--- src/rtl/mem_stage_pkg.sv ---
`default_nettype none
// ============================================================================
// Module      : mem_stage_pkg
// Description : Shared opcodes, FSM state type and MEM/WB bundle for mem_stage.
// Revision    : 1.0 - initial release
// ============================================================================
package mem_stage_pkg;

    localparam logic [6:0] OP_LW   = 7'b0000011;
    localparam logic [6:0] OP_SW   = 7'b0100011;
    localparam logic [6:0] OP_ALUR = 7'b0110011;
    localparam logic [6:0] OP_ALUI = 7'b0010011;

    localparam int WB_DATA_W = 32;

    typedef enum logic [1:0] {
        ST_IDLE = 2'd0,
        ST_REQ  = 2'd1,
        ST_RESP = 2'd2
    } state_t;

    // Packed MEM/WB bundle for register-file consumers that prefer a single bus
    typedef struct packed {
        logic                 valid;
        logic [6:0]           opcode;
        logic [4:0]           rd;
        logic [WB_DATA_W-1:0] value;
    } mem_wb_t;

    function automatic logic is_mem_op(input logic [6:0] op);
        return (op == OP_LW) || (op == OP_SW);
    endfunction

endpackage
`default_nettype wire

--- src/rtl/mem_stage.sv ---
`default_nettype none
// ============================================================================
// Module      : mem_stage
// Description : Memory-access pipeline stage; issues word loads/stores to data
//               memory and registers the MEM/WB write-back fields.
//               Optional macro MEM_MISALIGN_TRAP_EN adds misalign_err and drops
//               misaligned LW/SW instead of clearing the low address bits.
// Revision    : 1.0 - initial release
// ============================================================================
module mem_stage
    import mem_stage_pkg::*;
#(
    parameter int ADDR_W = 32,
    parameter int DATA_W = 32
) (
    input  logic              clock,
    input  logic              reset,
    input  logic              in_valid,
    output logic              in_ready,
    input  logic [6:0]        in_opcode,
    input  logic [4:0]        in_rd,
    input  logic [DATA_W-1:0] in_alu_result,
    input  logic [DATA_W-1:0] in_store_data,
    output logic              dmem_req_valid,
    input  logic              dmem_req_ready,
    output logic              dmem_req_we,
    output logic [ADDR_W-1:0] dmem_req_addr,
    output logic [DATA_W-1:0] dmem_req_wdata,
    input  logic              dmem_resp_valid,
    input  logic [DATA_W-1:0] dmem_resp_rdata,
`ifdef MEM_MISALIGN_TRAP_EN
    output logic              misalign_err,
`endif
    output logic              wb_valid,
    output logic [6:0]        wb_opcode,
    output logic [4:0]        wb_rd,
    output logic [DATA_W-1:0] wb_value
);

    state_t              state_q, state_d;
    logic                is_load_q, is_load_d;
    logic [4:0]          rd_q, rd_d;
    logic                req_valid_q, req_valid_d;
    logic                req_we_q, req_we_d;
    logic [ADDR_W-1:0]   req_addr_q, req_addr_d;
    logic [DATA_W-1:0]   req_wdata_q, req_wdata_d;
    logic                wb_valid_q, wb_valid_d;
    logic [6:0]          wb_opcode_q, wb_opcode_d;
    logic [4:0]          wb_rd_q, wb_rd_d;
    logic [DATA_W-1:0]   wb_value_q, wb_value_d;
    logic                w_is_mem;
    logic                w_misaligned;

`ifdef MEM_MISALIGN_TRAP_EN
    logic                misalign_q, misalign_d;
    assign w_misaligned = (in_alu_result[1:0] != 2'b00);
`else
    assign w_misaligned = 1'b0;
`endif

    assign w_is_mem = is_mem_op(in_opcode);

    // ------------------------------------------------------------------
    // State register
    // ------------------------------------------------------------------
    always_ff @(posedge clock) begin
        if (reset) begin
            state_q <= ST_IDLE;
        end else begin
            state_q <= state_d;
        end
    end

    // ------------------------------------------------------------------
    // Next-state logic
    // ------------------------------------------------------------------
    always_comb begin
        state_d = state_q;
        case (state_q)
            ST_IDLE: begin
                if (in_valid && w_is_mem && !w_misaligned) begin
                    state_d = ST_REQ;
                end
            end
            ST_REQ: begin
                if (dmem_req_ready) begin
                    state_d = is_load_q ? ST_RESP : ST_IDLE;
                end
            end
            ST_RESP: begin
                if (dmem_resp_valid) begin
                    state_d = ST_IDLE;
                end
            end
            default: state_d = ST_IDLE;
        endcase
    end

    // ------------------------------------------------------------------
    // Output / datapath next values
    // ------------------------------------------------------------------
    assign in_ready = (state_q == ST_IDLE);

    always_comb begin
        is_load_d   = is_load_q;
        rd_d        = rd_q;
        req_we_d    = req_we_q;
        req_addr_d  = req_addr_q;
        req_wdata_d = req_wdata_q;
        // Request valid tracks REQ exactly, so it falls the cycle after the handshake
        req_valid_d = (state_d == ST_REQ);
        wb_valid_d  = 1'b0;
        wb_opcode_d = 7'd0;
        wb_rd_d     = 5'd0;
        wb_value_d  = '0;
`ifdef MEM_MISALIGN_TRAP_EN
        misalign_d  = 1'b0;
`endif
        case (state_q)
            ST_IDLE: begin
                if (in_valid) begin
                    if (!w_is_mem) begin
                        wb_valid_d  = 1'b1;
                        wb_opcode_d = in_opcode;
                        wb_rd_d     = in_rd;
                        wb_value_d  = in_alu_result;
                    end else if (w_misaligned) begin
`ifdef MEM_MISALIGN_TRAP_EN
                        wb_valid_d  = 1'b1;
                        misalign_d  = 1'b1;
`endif
                    end else begin
                        is_load_d   = (in_opcode == OP_LW);
                        rd_d        = in_rd;
                        req_we_d    = (in_opcode == OP_SW);
                        req_addr_d  = {in_alu_result[ADDR_W-1:2], 2'b00};
                        req_wdata_d = in_store_data;
                    end
                end
            end
            ST_REQ: begin
                if (dmem_req_ready && !is_load_q) begin
                    wb_valid_d  = 1'b1;
                    wb_opcode_d = OP_SW;
                end
            end
            ST_RESP: begin
                if (dmem_resp_valid) begin
                    wb_valid_d  = 1'b1;
                    wb_opcode_d = OP_LW;
                    wb_rd_d     = rd_q;
                    wb_value_d  = dmem_resp_rdata;
                end
            end
            default: ;
        endcase
    end

    // ------------------------------------------------------------------
    // Datapath and MEM/WB output registers
    // ------------------------------------------------------------------
    always_ff @(posedge clock) begin
        if (reset) begin
            is_load_q   <= 1'b0;
            rd_q        <= 5'd0;
            req_valid_q <= 1'b0;
            req_we_q    <= 1'b0;
            req_addr_q  <= '0;
            req_wdata_q <= '0;
            wb_valid_q  <= 1'b0;
            wb_opcode_q <= 7'd0;
            wb_rd_q     <= 5'd0;
            wb_value_q  <= '0;
`ifdef MEM_MISALIGN_TRAP_EN
            misalign_q  <= 1'b0;
`endif
        end else begin
            is_load_q   <= is_load_d;
            rd_q        <= rd_d;
            req_valid_q <= req_valid_d;
            req_we_q    <= req_we_d;
            req_addr_q  <= req_addr_d;
            req_wdata_q <= req_wdata_d;
            wb_valid_q  <= wb_valid_d;
            wb_opcode_q <= wb_opcode_d;
            wb_rd_q     <= wb_rd_d;
            wb_value_q  <= wb_value_d;
`ifdef MEM_MISALIGN_TRAP_EN
            misalign_q  <= misalign_d;
`endif
        end
    end

    assign dmem_req_valid = req_valid_q;
    assign dmem_req_we    = req_we_q;
    assign dmem_req_addr  = req_addr_q;
    assign dmem_req_wdata = req_wdata_q;
    assign wb_valid       = wb_valid_q;
    assign wb_opcode      = wb_opcode_q;
    assign wb_rd          = wb_rd_q;
    assign wb_value       = wb_value_q;
`ifdef MEM_MISALIGN_TRAP_EN
    assign misalign_err   = misalign_q;
`endif

endmodule
`default_nettype wire
--- config.mk ---
export PLATFORM = ihp-sg13g2
export DESIGN_NAME = mem_stage
export DESIGN_NICKNAME = d
export VERILOG_FILES = /design/src/rtl/mem_stage_pkg.sv /design/src/rtl/mem_stage.sv
export SDC_FILE = /design/constraint.sdc
export NUM_CORES = 1
export LEC_CHECK = 0
export BUFFER_PORTS_ARGS = -buffer_cell sg13g2_buf_2
export CAP_MARGIN = 30
export CORE_MARGIN = 35
export CORE_UTILIZATION = 50
export CTS_CLUSTER_DIAMETER = 60
export DETAILED_ROUTE_END_ITERATION = 10
export PLACE_DENSITY = 0.82
export SLEW_MARGIN = 0
export SYNTH_ARGS = -nofsm -noshare
export SYNTH_HDL_FRONTEND = slang
export SYNTH_SLANG_ARGS = --single-unit
--- constraint.sdc ---
create_clock -name clock -period 2.55 [get_ports clock]
set_input_delay 0.255 -clock clock [delete_from_list [all_inputs] [get_ports clock]]
set_output_delay 0.255 -clock clock [all_outputs]
set_load 0.05 [all_outputs]
## Yosys cells after proc, flatten, opt, wreduce, memory -nomap -nowiden

Index checks and enable logic that the tools add are counted.

| word-level totals | value |
|---|---|
| register bits | 117 |
| output and inout bits | 112 |

| cells by class | value |
|---|---|
| equal/unequal tests | 5 |
| multiplexer cells | 23 |
| reduce and logical (&&, ||, !) cells | 6 |

Operator list:

| cell | number |
|---|---|
| 32-bit 2-to-1 mux | 3 |
| 32-bit case mux with 2 select lines | 1 |
| 7-bit case mux with 3 select lines | 1 |
| 5-bit 2-to-1 mux | 3 |
| 7-bit 2-to-1 mux | 2 |
| 2-bit 2-to-1 mux | 5 |
| 5-bit case mux with 2 select lines | 1 |
| 7-bit by 2-bit == test with 1-bit output (second input constant) | 1 |
| 7-bit by 6-bit == test with 1-bit output (second input constant) | 1 |
| 6-bit 2-to-1 mux | 1 |
| 2-bit case mux with 3 select lines | 1 |
| 2-bit by 1-bit == test with 1-bit output (second input constant) | 2 |
| 1-bit 2-to-1 mux | 4 |
| 1-bit case mux with 3 select lines | 1 |
| 3-bit AND reduction | 1 |
| 2-bit == test (second input constant) | 1 |
| 1-bit logical AND | 2 |
| 2-bit zero test | 1 |
| 1-bit zero test | 1 |
| 1-bit logical OR | 1 |

## Depth between registers and ports, before layout

Gate-level depths: netlist (run 1).

| depth | value |
|---|---|
| depth after elaboration | 6 |
| mapped depth | 7 |
| mapped depth without buffers | 4 |

## Worst setup path after synthesis (run 1)

Ideal clock, no wire load.

| timing | value |
|---|---|
| path kind | register to register |
| from | reg state_q[0] |
| to | reg wb_rd_q[0] (netlist: wb_rd[0]) |
| arrival time | 1228 ps |
| slack | 1206 ps |
| stages on the path, launching flop included | 8 |
| path buffers | 3 |
| clock period less this slack | 1344 ps |
| path through | dfrbpq_1 nor2_2 nand2_1 buf_4 nor4_2 buf_4 buf_8 a21o_1 |

| between the ends | value |
|---|---|
| longest elaborated chain between the ends | 2 |
| elaborated cells between the ends (all ways) | 3 |
| those cells by class | 1 x eq/ne; 1 x mux; 1 x reduce/logical |

Ends and longest elaborated chain:

| element | RTL line | text |
|---|---|---|
| from (decl) | mem_stage.sv:40 | `state_t state_q, state_d;` |
| from (signal assigned) | mem_stage.sv:70 | `state_q <= state_d;` |
| 2-bit zero test | -- |  |
| via in_ready | mem_stage.sv:19 | `output logic in_ready,` |
| 5-bit case mux with 2 select lines | mem_stage.sv:119 | `case (state_q)` |
| to (signal assigned) | mem_stage.sv:186 | `wb_rd_q <= wb_rd_d;` |
| to (decl) | mem_stage.sv:49 | `logic [4:0] wb_rd_q, wb_rd_d;` |

The timed path passes the listed nets, and every way through them passes these cells.
A chain may end at the register's enable or synchronous reset.

## Worst setup path after layout (run 1)

| timing | value |
|---|---|
| from | in in_opcode[6] |
| to | reg req_wdata_q[16] (netlist: dmem_req_wdata[16]) |

| between the ends | value |
|---|---|
| longest elaborated chain between the ends | 3 |
| elaborated cells between the ends (all ways) | 4 |
| those cells by class | 2 x eq/ne; 2 x reduce/logical |

Ends and longest elaborated chain:

| element | RTL line | text |
|---|---|---|
| from (decl) | mem_stage.sv:20 | `input logic [6:0] in_opcode,` |
| 7-bit by 2-bit == test with 1-bit output / 7-bit by 6-bit == test with 1-bit output (equally long branches) | mem_stage_pkg.sv:31 | `return (op == OP_LW) \|\| (op == OP_SW);` |
| 1-bit logical OR (*) | mem_stage_pkg.sv:31 |  |
| 3-bit AND reduction (no source line) (*) | -- |  |
| to (signal assigned) | mem_stage.sv:183 | `req_wdata_q <= req_wdata_d;` |
| to (decl) | mem_stage.sv:46 | `logic [DATA_W-1:0] req_wdata_q, req_wdata_d;` |

Mark *: on every way between the ends. The rest lies on a longest branch, timed or not.

==> results, run 1 <==
- The total inserted antenna cells is 0.
- Counting every instance in the synthesized netlist gives 486.
- The element type at the critical path start is a primary input.
- The CTS clock-pin slew for the worst setup and hold paths is 0.04 ns.
- The number of unique standard cell types used by synthesis is 24.
- Row generation in the floorplan step produced 35 rows.
- The routed design uses 12400 um of Metal3 wire.
- Buffers added to address setup during post-CTS repair amount to 0.
- VDD sags by at most 5570 uV.
- The checks that failed: max-fanout violations.
- The first detailed-routing pass took 4 iterations.
- The largest fanout of any net on the critical path is 8.
- The region available for standard cell placement spans 18000 um^2.
- The flop and latch count out of synthesis is 116.
- The final count of hold timing violations is 0.
- Dividing the detail-routed via count by the number of cells gives 5.38.
- The width of the chip is 206 um.
- The via count of the first global-routing pass was 5135.
- The number of gates resized after CTS was 0.
- The count of placed standard cells in the final layout, fillers left out is 938.
- The analysis attributes to cell leakage a power of 0.371 uW.
- The layout-stage area growth over the synthesis result is 47.5%.
- The worst register-to-register path begins at state_q[0].
- In the layout the commonest cells are sg13g2_buf_2 (222), sg13g2_dfrbpq_1 (116), sg13g2_tiehi (116).
- The maximum number of pins on one net before global-route repair is 17.
- The number of clock buffers inserted by TritonCTS is 49.
- Setup repair after global routing left no endpoint under its margin.
- For the final database, setup skew stands at 0.00969 ns.
- Dividing total power by cell area gives a power density of 315 nW/um^2.
- At the pin with the least slew margin, the transition time is 0.404 ns.
- Summed over all nets, the half-perimeter wirelength after detailed placement is 22400 um.
- The first global-routing pass estimated 40100 um of wire.
- The critical path is of the in -> reg type.
- For this run, the total global-route usage over all layers was measured as 8.57%.
- For this block, the initial DRC count from the detailed router was 304.
- By area the synthesized netlist is led by sg13g2_dfrbpq_1 (61%), sg13g2_o21ai_1 (7.1%), sg13g2_a21oi_1 (6.9%).
- Counting stages on the worst path, the most repeated cell is sg13g2_buf_1.
- In the detailed route, the total length drawn on Metal4 is 692 um.
- The critical hold path startpoint is in_store_data[28].
- The top layer used by detailed routing is Metal4.
- In the routed design, unresolved DRC markers number 0.
- In the finished design, the share of the clock period the worst path needs comes to 69.4%.
- The worst register-to-register path has a setup slack of 0.94 ns.
- Once detail routing completed, the nets flagged for antenna violations numbered 0.
- The critical register-to-register path endpoint is dmem_req_wdata[31].
- For the worst-skew pair, the clock arrives at the later sink with an insertion delay of 0.43 ns.
- The number of filler cells placed in the layout is 759.
- The initial core utilization is 51.5%.
- Setup violations remaining at the end of the flow were counted as 0.
- Walking the worst path, the cells encountered are dlygate4sd3_1, buf_2, nand2b_1, nor4_2, buf_1, buf_1, buf_1, nand3_1, a21oi_1.
- The arrival time at the worst endpoint is 2.05 ns.
- The flow ran to the end, but the final reports show violations.
- The placer congestion estimate is 0.618.
- After synthesis, the mean cell area works out to 19.0 um^2.
- The class of the tightest hold or removal check is in -> reg.
- For this run, the number of Yosys warnings is 1.
- The area of placed instances is 12000 um^2.
- The largest individual stage delay along the critical path comes from the cell sg13g2_dlygate4sd3_1.
- Leaving out fill and tap cells, the most frequent cell in the layout is sg13g2_buf_2.
- The number of cells traversed by the worst hold path is 3.
- The fraction of layout cells with a size suffix above 1 is 29.2%.
- The synthesized netlist occupies a cell area of 9250 um^2.
- The minimum period implied by the final worst setup slack is 1.77 ns.
- The total of max-cap violations is 0.
- The worst path required time is 2.83 ns.
- The area of all placed cells without fillers is 13600 um^2.
- In the final design database the tool counted 1041 nets.
- The total via count in the routed design is 5049.
- TritonCTS built the clock tree.
- The remaining max-slew budget at the tightest pin is 83.9%.
- The routed wire length is 28700 um.
- The end point of the worst hold path is dmem_req_wdata[28].
- The flow inserted 0 tap cells.
- Hold is met by 0.0173 ns.
- Input and output buffers added on the ports amount to 222.
- The largest buffer count on any clock path is 3.
- The number of H-tree levels is 5.
- The tree built by TritonCTS fans out to 116 sinks.
- The portion of the post-synthesis area used by sequential elements is 61.4%.
- The root buffer selected by CTS is sg13g2_buf_4.
- The die covers 42400 um^2.
- The initial antenna violation count is 0.
- The leading area contributor after synthesis is sg13g2_dfrbpq_1.
- The number of cells traversed by the worst register-to-register path is 8.
- The count of final max-slew check failures is 0.
- The max-fanout violation count was 1.
- Dividing the detail-routed wire length by the instance count gives 30.6 um.
- The final setup TNS is 0 ns.
- From bottom edge to top edge, the die measures 206 um.
- The proportion of netlist area held by the largest area contributor is 61.4%.
- The sum of routed wire segments on Metal2 is 15600 um.
- The peak per-stage delay on the critical path is 0.37 ns.
- The capturing element type of the critical path is a flop.
- Counting tap cells, the placed design contains a total of 835 instances.
- The aggregate global routing overflow is 0.
- The fmax is 0.565 GHz.
- The top-level port count is 225.
-- power breakdown --
| group | switching, uW | internal (uW) |
|---|---|---|
| Sequential | 5.74 | 2500 |
| Clock | 567 | 944 |
| Combinational | 173 | 118 |
-- cell usage after synthesis --
| cell type | number |
|---|---|
| sg13g2_a221oi_1 | 1 |
| sg13g2_a21o_1 | 38 |
| sg13g2_nand3_1 | 69 |
| sg13g2_inv_1 | 3 |
| sg13g2_buf_8 | 5 |
| sg13g2_buf_4 | 4 |
| sg13g2_buf_2 | 20 |
| sg13g2_nand2_1 | 6 |
| sg13g2_nor2_1 | 4 |
| sg13g2_dfrbpq_1 | 116 |
| sg13g2_nor2_2 | 1 |
| sg13g2_buf_1 | 21 |
| sg13g2_and2_1 | 43 |
| sg13g2_tielo | 1 |
| sg13g2_a22oi_1 | 1 |
| sg13g2_nand2b_1 | 3 |
| sg13g2_or4_1 | 1 |
| sg13g2_a21oi_1 | 70 |
| sg13g2_tiehi | 1 |
| sg13g2_and3_1 | 2 |
| sg13g2_nor2b_1 | 1 |
| sg13g2_nor4_2 | 2 |
| sg13g2_nor4_1 | 1 |
| sg13g2_o21ai_1 | 72 |
-- layout make-up --
type | instances | area (um^2) | area share [%]
Clock inverter | 12 | 65.3 | 0.479
Inverter | 3 | 16.3 | 0.120
Timing Repair Buffer | 325 | 3140 | 23.0
Sequential cell | 116 | 5680 | 41.6
Multi-Input combinational cell | 315 | 3030 | 22.2
Tie cell | 118 | 856 | 6.28
Clock buffer | 49 | 856 | 6.28
-- timing repair --
action	in CTS	in global routing
setup endpoints to repair	0	0
endpoints found under the hold margin	19	29
hold buffers	19	23
-- cells by family (layout without fill, tap and decap cells) --
kind of cell / Yosys count / in the layout / synth area share [%]
other: 2 / 118 / 0.157
buffers and inverters: 53 / 389 / 5.69
DFF: 116 / 116 / 61.4
and+or+nand+nor: 133 / 133 / 13.3
AOI/OAI and AO/OA: 182 / 182 / 19.4
-- per-stage QoR --
stage / total power, uW / utilization, % / setup slack (ns)
2_1_floorplan: 2660 / - / 1.21
6_report: 4300 / 75.9 / 0.780
3_3_place_gp: 2770 / 67.0 / 0.927
4_1_cts: 4290 / 73.8 / 0.846
3_5_place_dp: 2770 / 67.0 / 0.801
5_1_grt: 4430 / 75.9 / 0.673
-- critical path, delay by kind of cell --
family	cells	cell delay, ns
AND/OR/NAND/NOR	3	0.61
AO/OA/AOI/OAI	1	0.12
buffers and inverters	5	1.06
-- metal layers --
metal / track usage, % / vias to the layer above
Metal1: - / 2590
Metal3: 13.4 / 141
Metal4: 0 / 0
Metal2: 21.8 / 2318
Metal5: 0 / -
-- worst max-delay path by stage --
stage	startpoint	end	slack, ns	depth (start not counted)
global placement	in_opcode[6]	dmem_req_addr[26]	0.93	8
global route	in_opcode[6]	dmem_req_wdata[16]	0.67	9
CTS	in_opcode[6]	rd_q[2]	0.85	9
floorplan	state_q[0]	wb_rd[0]	1.21	7
finish	in_opcode[6]	dmem_req_wdata[16]	0.78	9
detailed placement	in_opcode[6]	rd_q[2]	0.80	8
-- registers in the layout (all words and copies together) (netlist names) --
signal	flops
dmem_req_we	1
rd_q	5
dmem_req_wdata	32
wb_opcode	7
dmem_req_addr	30
wb_value	32
is_load_q	1
wb_valid	1
wb_rd	5
state_q	2
Note: power is estimated with default switching activity, not from simulation.
==> run 2: changes to the inputs <==
- CORE_UTILIZATION: 50 -> 49
- PLACE_DENSITY: 0.82 -> 0.8
- clock period: 2.55 -> 1.8 ns (I/O delays scaled with it)
==> run 2 against run 1 <==
Compared with the run above:
- the flow still finishes with violations (max-fanout violations)
- count of clock-buffer cells in the layout unchanged
- worst hold slack improved by 0.093 ns
- routed wire length increased by 16%
- total power increased by 45%
- clock power increased by 44%
- clock skew about the same
- non-clock buffer count increased by 80
- flip-flop and latch count unchanged
- critical path type is now reg -> reg
- critical endpoint is now wb_value[11]
- largest cell class unchanged
- highest routed layer unchanged
==> results, run 2 (same netlist as run 1, synthesis figures left out) <==
- STA classifies the critical path endpoint as a flop.
- The flow ran to the end, but the final reports show violations.
- The most common cell after layout, fill and taps aside is sg13g2_buf_2.
- Data on the critical path arrives at its endpoint at 1.97 ns.
- The power after layout is 6230 uW.
- The die is 207 um tall.
- The initial core utilization is 50.9%.
- The number of H-tree levels is 5.
- The peak supply drop is 10000 uV.
- The library cells used most frequently in the layout, excluding fill and tap cells, are sg13g2_buf_2 (229), sg13g2_dfrbpq_1 (116), sg13g2_tiehi (116).
- In this run, the number of DRC markers left after iteration 0 of detailed routing was 455.
- The final routed wire length divided by cell count is 32.6 um.
- The via count of the first global-routing pass is 5620.
- The final count of hold timing violations is 0.
- By startpoint and endpoint, the worst setup path is classified as reg -> reg.
- The total inserted antenna cells is 0.
- The number of clock sinks is 116.
- During placement, the flow inserted port buffers numbering 222.
- The final setup TNS is 0 ns.
- The first global-routing pass estimated 46700 um of wire.
- The power per unit of standard cell area is 419 nW/um^2.
- Across the run, the number of max-cap violations was 0.
- Clock latency on the worst-skew pair, taken at its later pin, is 0.42 ns.
- The top-level port count is 225.
- The final net count is 1121.
- The fraction of layout cells with a size suffix above 1 is 27.7%.
- The largest fanout of any net on the critical path is 7.
- For the final database, setup skew stands at 0.00961 ns.
- The path class of the tightest hold or removal check is in -> reg.
- The minimum period implied by the final worst setup slack is 1.66 ns.
- Entering global routing, the biggest net connects 17 pins.
- The total via count in the routed design is 5737.
- The layout-stage area growth over the synthesis result is 60.8%.
- Setup repair after global routing left no endpoint under its margin.
- The max-fanout violation count was 1.
- The slew at the pin closest to its max-slew limit is 0.289 ns.
- The routed wire length is 33200 um.
- The number of cell rows is 35.
- During tapcell insertion the tool placed 0 well taps.
- For this run, design rule violations remaining after detail routing come to 0.
- The initial antenna violation count was 0.
- The root buffer selected by CTS is sg13g2_buf_4.
- The core box area is 18200 um^2.
- STA classifies the critical path startpoint as a flop.
- The first TritonRoute pass finished after 5 iterations.
- For this run, the top clock speed supported by timing is 0.601 GHz.
- The width of the chip is 207 um.
- The aggregate global routing overflow is 0.
- The total track usage is 9.98%.
- Fill cells in the final layout number 647.
- The number of clock buffers inserted by TritonCTS is 49.
- Once detail routing completed, the nets flagged for antenna violations numbered 0.
- The overall die area is 43000 um^2.
- The leakage power figure is 0.343 uW.
- The count of final max-slew check failures is 0.
- The worst path required time is 2.11 ns.
- The CTS clock-pin slew for the worst setup and hold paths is 0.04 ns.
- The remaining max-slew budget at the tightest pin is 88.5%.
- Dividing the detail-routed via count by the number of cells gives 5.64.
- The final reports fail on max-fanout violations.
- At the end of routability-driven placement, the weighted congestion stood at 0.601.
- The final-report setup violation count is 0.
- The clock passes through at most 3 buffers.
- Of the available clock period, the critical path in the final layout requires 92.4%.
- TritonCTS built the clock tree.
- Once detailed placement completed, the half-perimeter wirelength came to 23100 um.
[run 2: cell types whose count changed in the layout (fill, tap and decap cells not counted)]
cell / delta
sg13g2_buf_4: +1
sg13g2_buf_2: +7
sg13g2_buf_1: +3
sg13g2_dlygate4sd3_1: +69
[run 2: area by class of cell]
type	count	area, um^2	area share (%)
sequential	116	5680	38.2
timing repair buffer	405	4370	29.4
multi-input combinational	315	3030	20.3
clock buffer	49	856	5.76
tie	118	856	5.76
clock inverter	12	65.3	0.439
inverter	3	16.3	0.110
[run 2: path summary, 6_finish.rpt]
check | slack, ns | depth (start not counted) | from | to
worst min-delay path | 0.11 | 4 | dmem_resp_valid | wb_valid
worst max register to register | 0.14 | 7 | state_q[0] | wb_value[11]
worst max-delay path | 0.14 | 7 | state_q[0] | wb_value[11]
worst min register to register | 0.31 | 2 | dmem_req_addr[14] | dmem_req_addr[14]
[run 2: layer usage]
metal   up-vias  track usage, %  wire length [um]
Metal1     2745               -                 -
Metal2     2723            28.0             18800
Metal3      269            13.2             12700
Metal4        0           0.358              1730
Metal5        -               0                 0
[run 2: through the flow]
stage / cell area (um^2) / hold slack (ns) / instances / setup slack, ns / utilization, %
after detailed placement: 12100 / 0.300 / 846 / 0.372 / 66.8
final: 14900 / 0.111 / 1018 / 0.137 / 81.9
after global placement: 12100 / 0.293 / 846 / 0.451 / 66.8
after CTS: 14900 / 0.0890 / 1018 / 0.120 / 81.9
after global routing: 14900 / 0.0845 / 1018 / 0.00645 / 81.9
after floorplan: 10100 / 0.267 / 602 / 0.456 / -
[run 2: critical path, cell delays in order (launching register included)]
cell and delay, ns:
sg13g2_dfrbpq_1 0.24, sg13g2_nor2_2 0.10, sg13g2_nand2_1 0.13, sg13g2_nor4_2 0.24, sg13g2_buf_4 0.18, sg13g2_buf_1 0.16, sg13g2_a21o_1 0.14, sg13g2_dlygate4sd3_1 0.36
[run 2: what timing repair did]
action                                  in CTS  in global routing
setup buffers                                0                  0
endpoints found under the hold margin      115                  0
hold buffers                               111                  0
endpoints found under the setup margin       0                  4
resized for setup                            0                  2
[run 2: power breakdown]
part	switching, uW	internal [uW]
Sequential	8.66	3540
Clock	829	1340
Combinational	271	244
==> run 3: changes to the inputs <==
- CORE_MARGIN: 35 -> 20
==> run 3 against run 2 <==
Compared with the run above:
- the flow still finishes with violations (max-fanout violations)
- total power increased by 0.34%
- global-route usage increased by 2.8 points
- via count increased by 0.52%
- non-clock buffer count increased by 4
- core utilization increased by 0.46 points
- register-to-register slack improved by 0.05 ns
- critical path depth unchanged
- first-iteration DRC count decreased by 13%
- sequential share of layout area decreased by 0.079 points
- highest routed layer is now Metal5
==> results, run 3 (same netlist as run 1, synthesis figures left out) <==
- The flow ran to the end, but the final reports show violations.
- The checks that failed: max-fanout violations.
- Across the run, the number of max-cap violations was 0.
- The number of H-tree levels is 5.
- The total track usage is 12.8%.
- The initial core utilization is 51.1%.
- By startpoint and endpoint, the worst setup path is classified as reg -> reg.
- The routed wire length is 30200 um.
- The worst setup skew after layout is 0.00841 ns.
- The remaining max-slew budget at the tightest pin is 85.5%.
- The count of placed standard cells in the final layout, fillers left out is 1022.
- In this run the deepest clock path goes through 3 buffers.
- In this run the worst hold path is classified as in -> reg.
- STA classifies the critical path endpoint as a flop.
- The minimum period implied by the final worst setup slack is 1.62 ns.
- The flow inserted 0 tap cells.
- The worst hold path begins at in_valid.
- The global-route wire length before repair is 44100 um.
- The fraction of layout cells with a size suffix above 1 is 27.4%.
- The total length of routed Metal3 wires is 11300 um.
- The floorplan step set the die height to 177 um.
- In the layout the commonest cells are sg13g2_buf_2 (224), sg13g2_dfrbpq_1 (116), sg13g2_tiehi (116).
- For this design, the sink count on the clock tree is 116.
- The die covers 31500 um^2.
- The startpoint identified for the worst register-to-register timing path is state_q[1].
- The floorplan step set the die width to 177 um.
- Routability-driven placement finished with a final weighted congestion of 0.591.
- The clock latency on the worst-skew pair is 0.42 ns.
- The via density per instance is 5.64.
- For this run, the top clock speed supported by timing is 0.618 GHz.
- Once detail routing completed, the nets flagged for antenna violations numbered 0.
- The beginning of the critical path is state_q[1].
- Setup repair after global routing left no endpoint under its margin.
- The final worst-path cycle share is 89.8%.
- The aggregate global routing overflow is 0.
- The final count of hold timing violations is 0.
- 0 antenna diodes ended up in the layout.
- After detailed routing, the average wire length per cell comes to 29.6 um.
- At the worst endpoint, the required time is 2.11 ns.
- The via count of the first global-routing pass is 5720.
- The HPWL after detailed placement is 20000 um.
- The number of remaining DRC errors is 0.
- The element type at the critical path start is a flop.
- The final net count is 1125.
- The clock tree from TritonCTS is done.
- The count of buffers from port buffering is 222.
- The power per unit of standard cell area is 419 nW/um^2.
- Leaving out fill and tap cells, the most frequent cell in the layout is sg13g2_buf_2.
- The number of clock buffers inserted by TritonCTS is 49.
- Of all nets on the critical path, the largest fanout is 8.
- Setup violations remaining at the end of the flow were counted as 0.
- For the pin with the worst max-slew slack, the measured transition is 0.363 ns.
- The number of cell rows is 35.
- Across all layers, the routed design uses 5767 vias.
- The initial antenna violation count came to 0.
- In the detailed route, the total length drawn on Metal4 is 2210 um.
- The pre-antenna-repair detailed-routing pass consisted of 5 iterations.
- Clock tree synthesis selected as its root buffer the cell sg13g2_buf_4.
- The final setup TNS is 0 ns.
- The peak supply drop is 4360 uV.
- The layout has 651 filler cells.
- The first routing iteration left 396 violations.
- After clock tree synthesis, the clock-pin slew on the worst setup and hold paths is 0.04 ns.
- The layout-stage area growth over the synthesis result is 61.1%.
- The maximum number of pins on one net before global-route repair is 17.
- The sum of routed wire segments on Metal2 is 16700 um.
- The count of final max-slew check failures is 0.
- The arrival time at the worst endpoint is 1.93 ns.
- In this run, placement finished with an instance count of 848.
- The max-fanout violation count is 1.
- The floorplan step defined a core boundary enclosing 18100 um^2.
- In this run the count of I/O pins placed on the die edge is 225.
- The leakage power figure is 0.333 uW.
==> run 3: metal layers <==
metal / part of all wire (%) / vias to the layer above / global-route usage (%)
Metal1: - / 2754 / -
Metal2: 55 / 2714 / 35.3
Metal3: 37 / 297 / 16.5
Metal4: 7.3 / 2 / 1.79
Metal5: 0.050 / - / 0
==> run 3: through the flow <==
stage / util [%] / power (uW) / setup slack [ns] / instance area, um^2 / hold WS, ns
floorplan: - / 3770 / 0.456 / 10100 / 0.267
global placement: 67.1 / 3920 / 0.351 / 12200 / 0.294
detailed placement: 67.1 / 3930 / 0.309 / 12200 / 0.298
CTS: 82.2 / 6190 / 0.0885 / 14900 / 0.0243
global route: 82.3 / 6410 / 0.0741 / 14900 / 0.0520
finish: 82.3 / 6250 / 0.183 / 14900 / 0.0531
==> run 3: worst max-delay path, stage by stage, from the launching register on <==
cell and delay, ns:
sg13g2_dfrbpq_1 0.25, sg13g2_nor2b_1 0.19, sg13g2_and3_2 0.19, sg13g2_buf_2 0.12, sg13g2_buf_1 0.16, sg13g2_and2_1 0.14
sg13g2_a21o_1 0.08, sg13g2_dlygate4sd3_1 0.37
==> run 3: repair_timing <==
item,CTS,global route
hold endpoints to repair,115,0
setup endpoints to repair,0,1
hold buffers,111,0
gates resized for setup,0,2
setup buffers,0,2
==> run 3: final timing paths <==
kind	end	slack, ns	depth (start not counted)
max	wb_value[28]	0.18	7
min	dmem_req_wdata[5]	0.05	4
max reg2reg	wb_value[28]	0.18	7
min reg2reg	rd_q[2]	0.31	2
==> run 3: report_power, final <==
| part | switching [uW] | internal (uW) |
|---|---|---|
| sequential | 9.95 | 3540 |
| combinational | 267 | 248 |
| clock | 847 | 1340 |
==> run 3: area by class of cell <==
type / instances / area, um^2 / share of cell area, %
clock buffer: 49 / 856 / 5.75
clock inverter: 12 / 65.3 / 0.438
inverter: 3 / 16.3 / 0.110
multi-input combinational: 315 / 3030 / 20.3
sequential: 116 / 5680 / 38.1
tie: 118 / 856 / 5.75
timing repair buffer: 409 / 4400 / 29.5
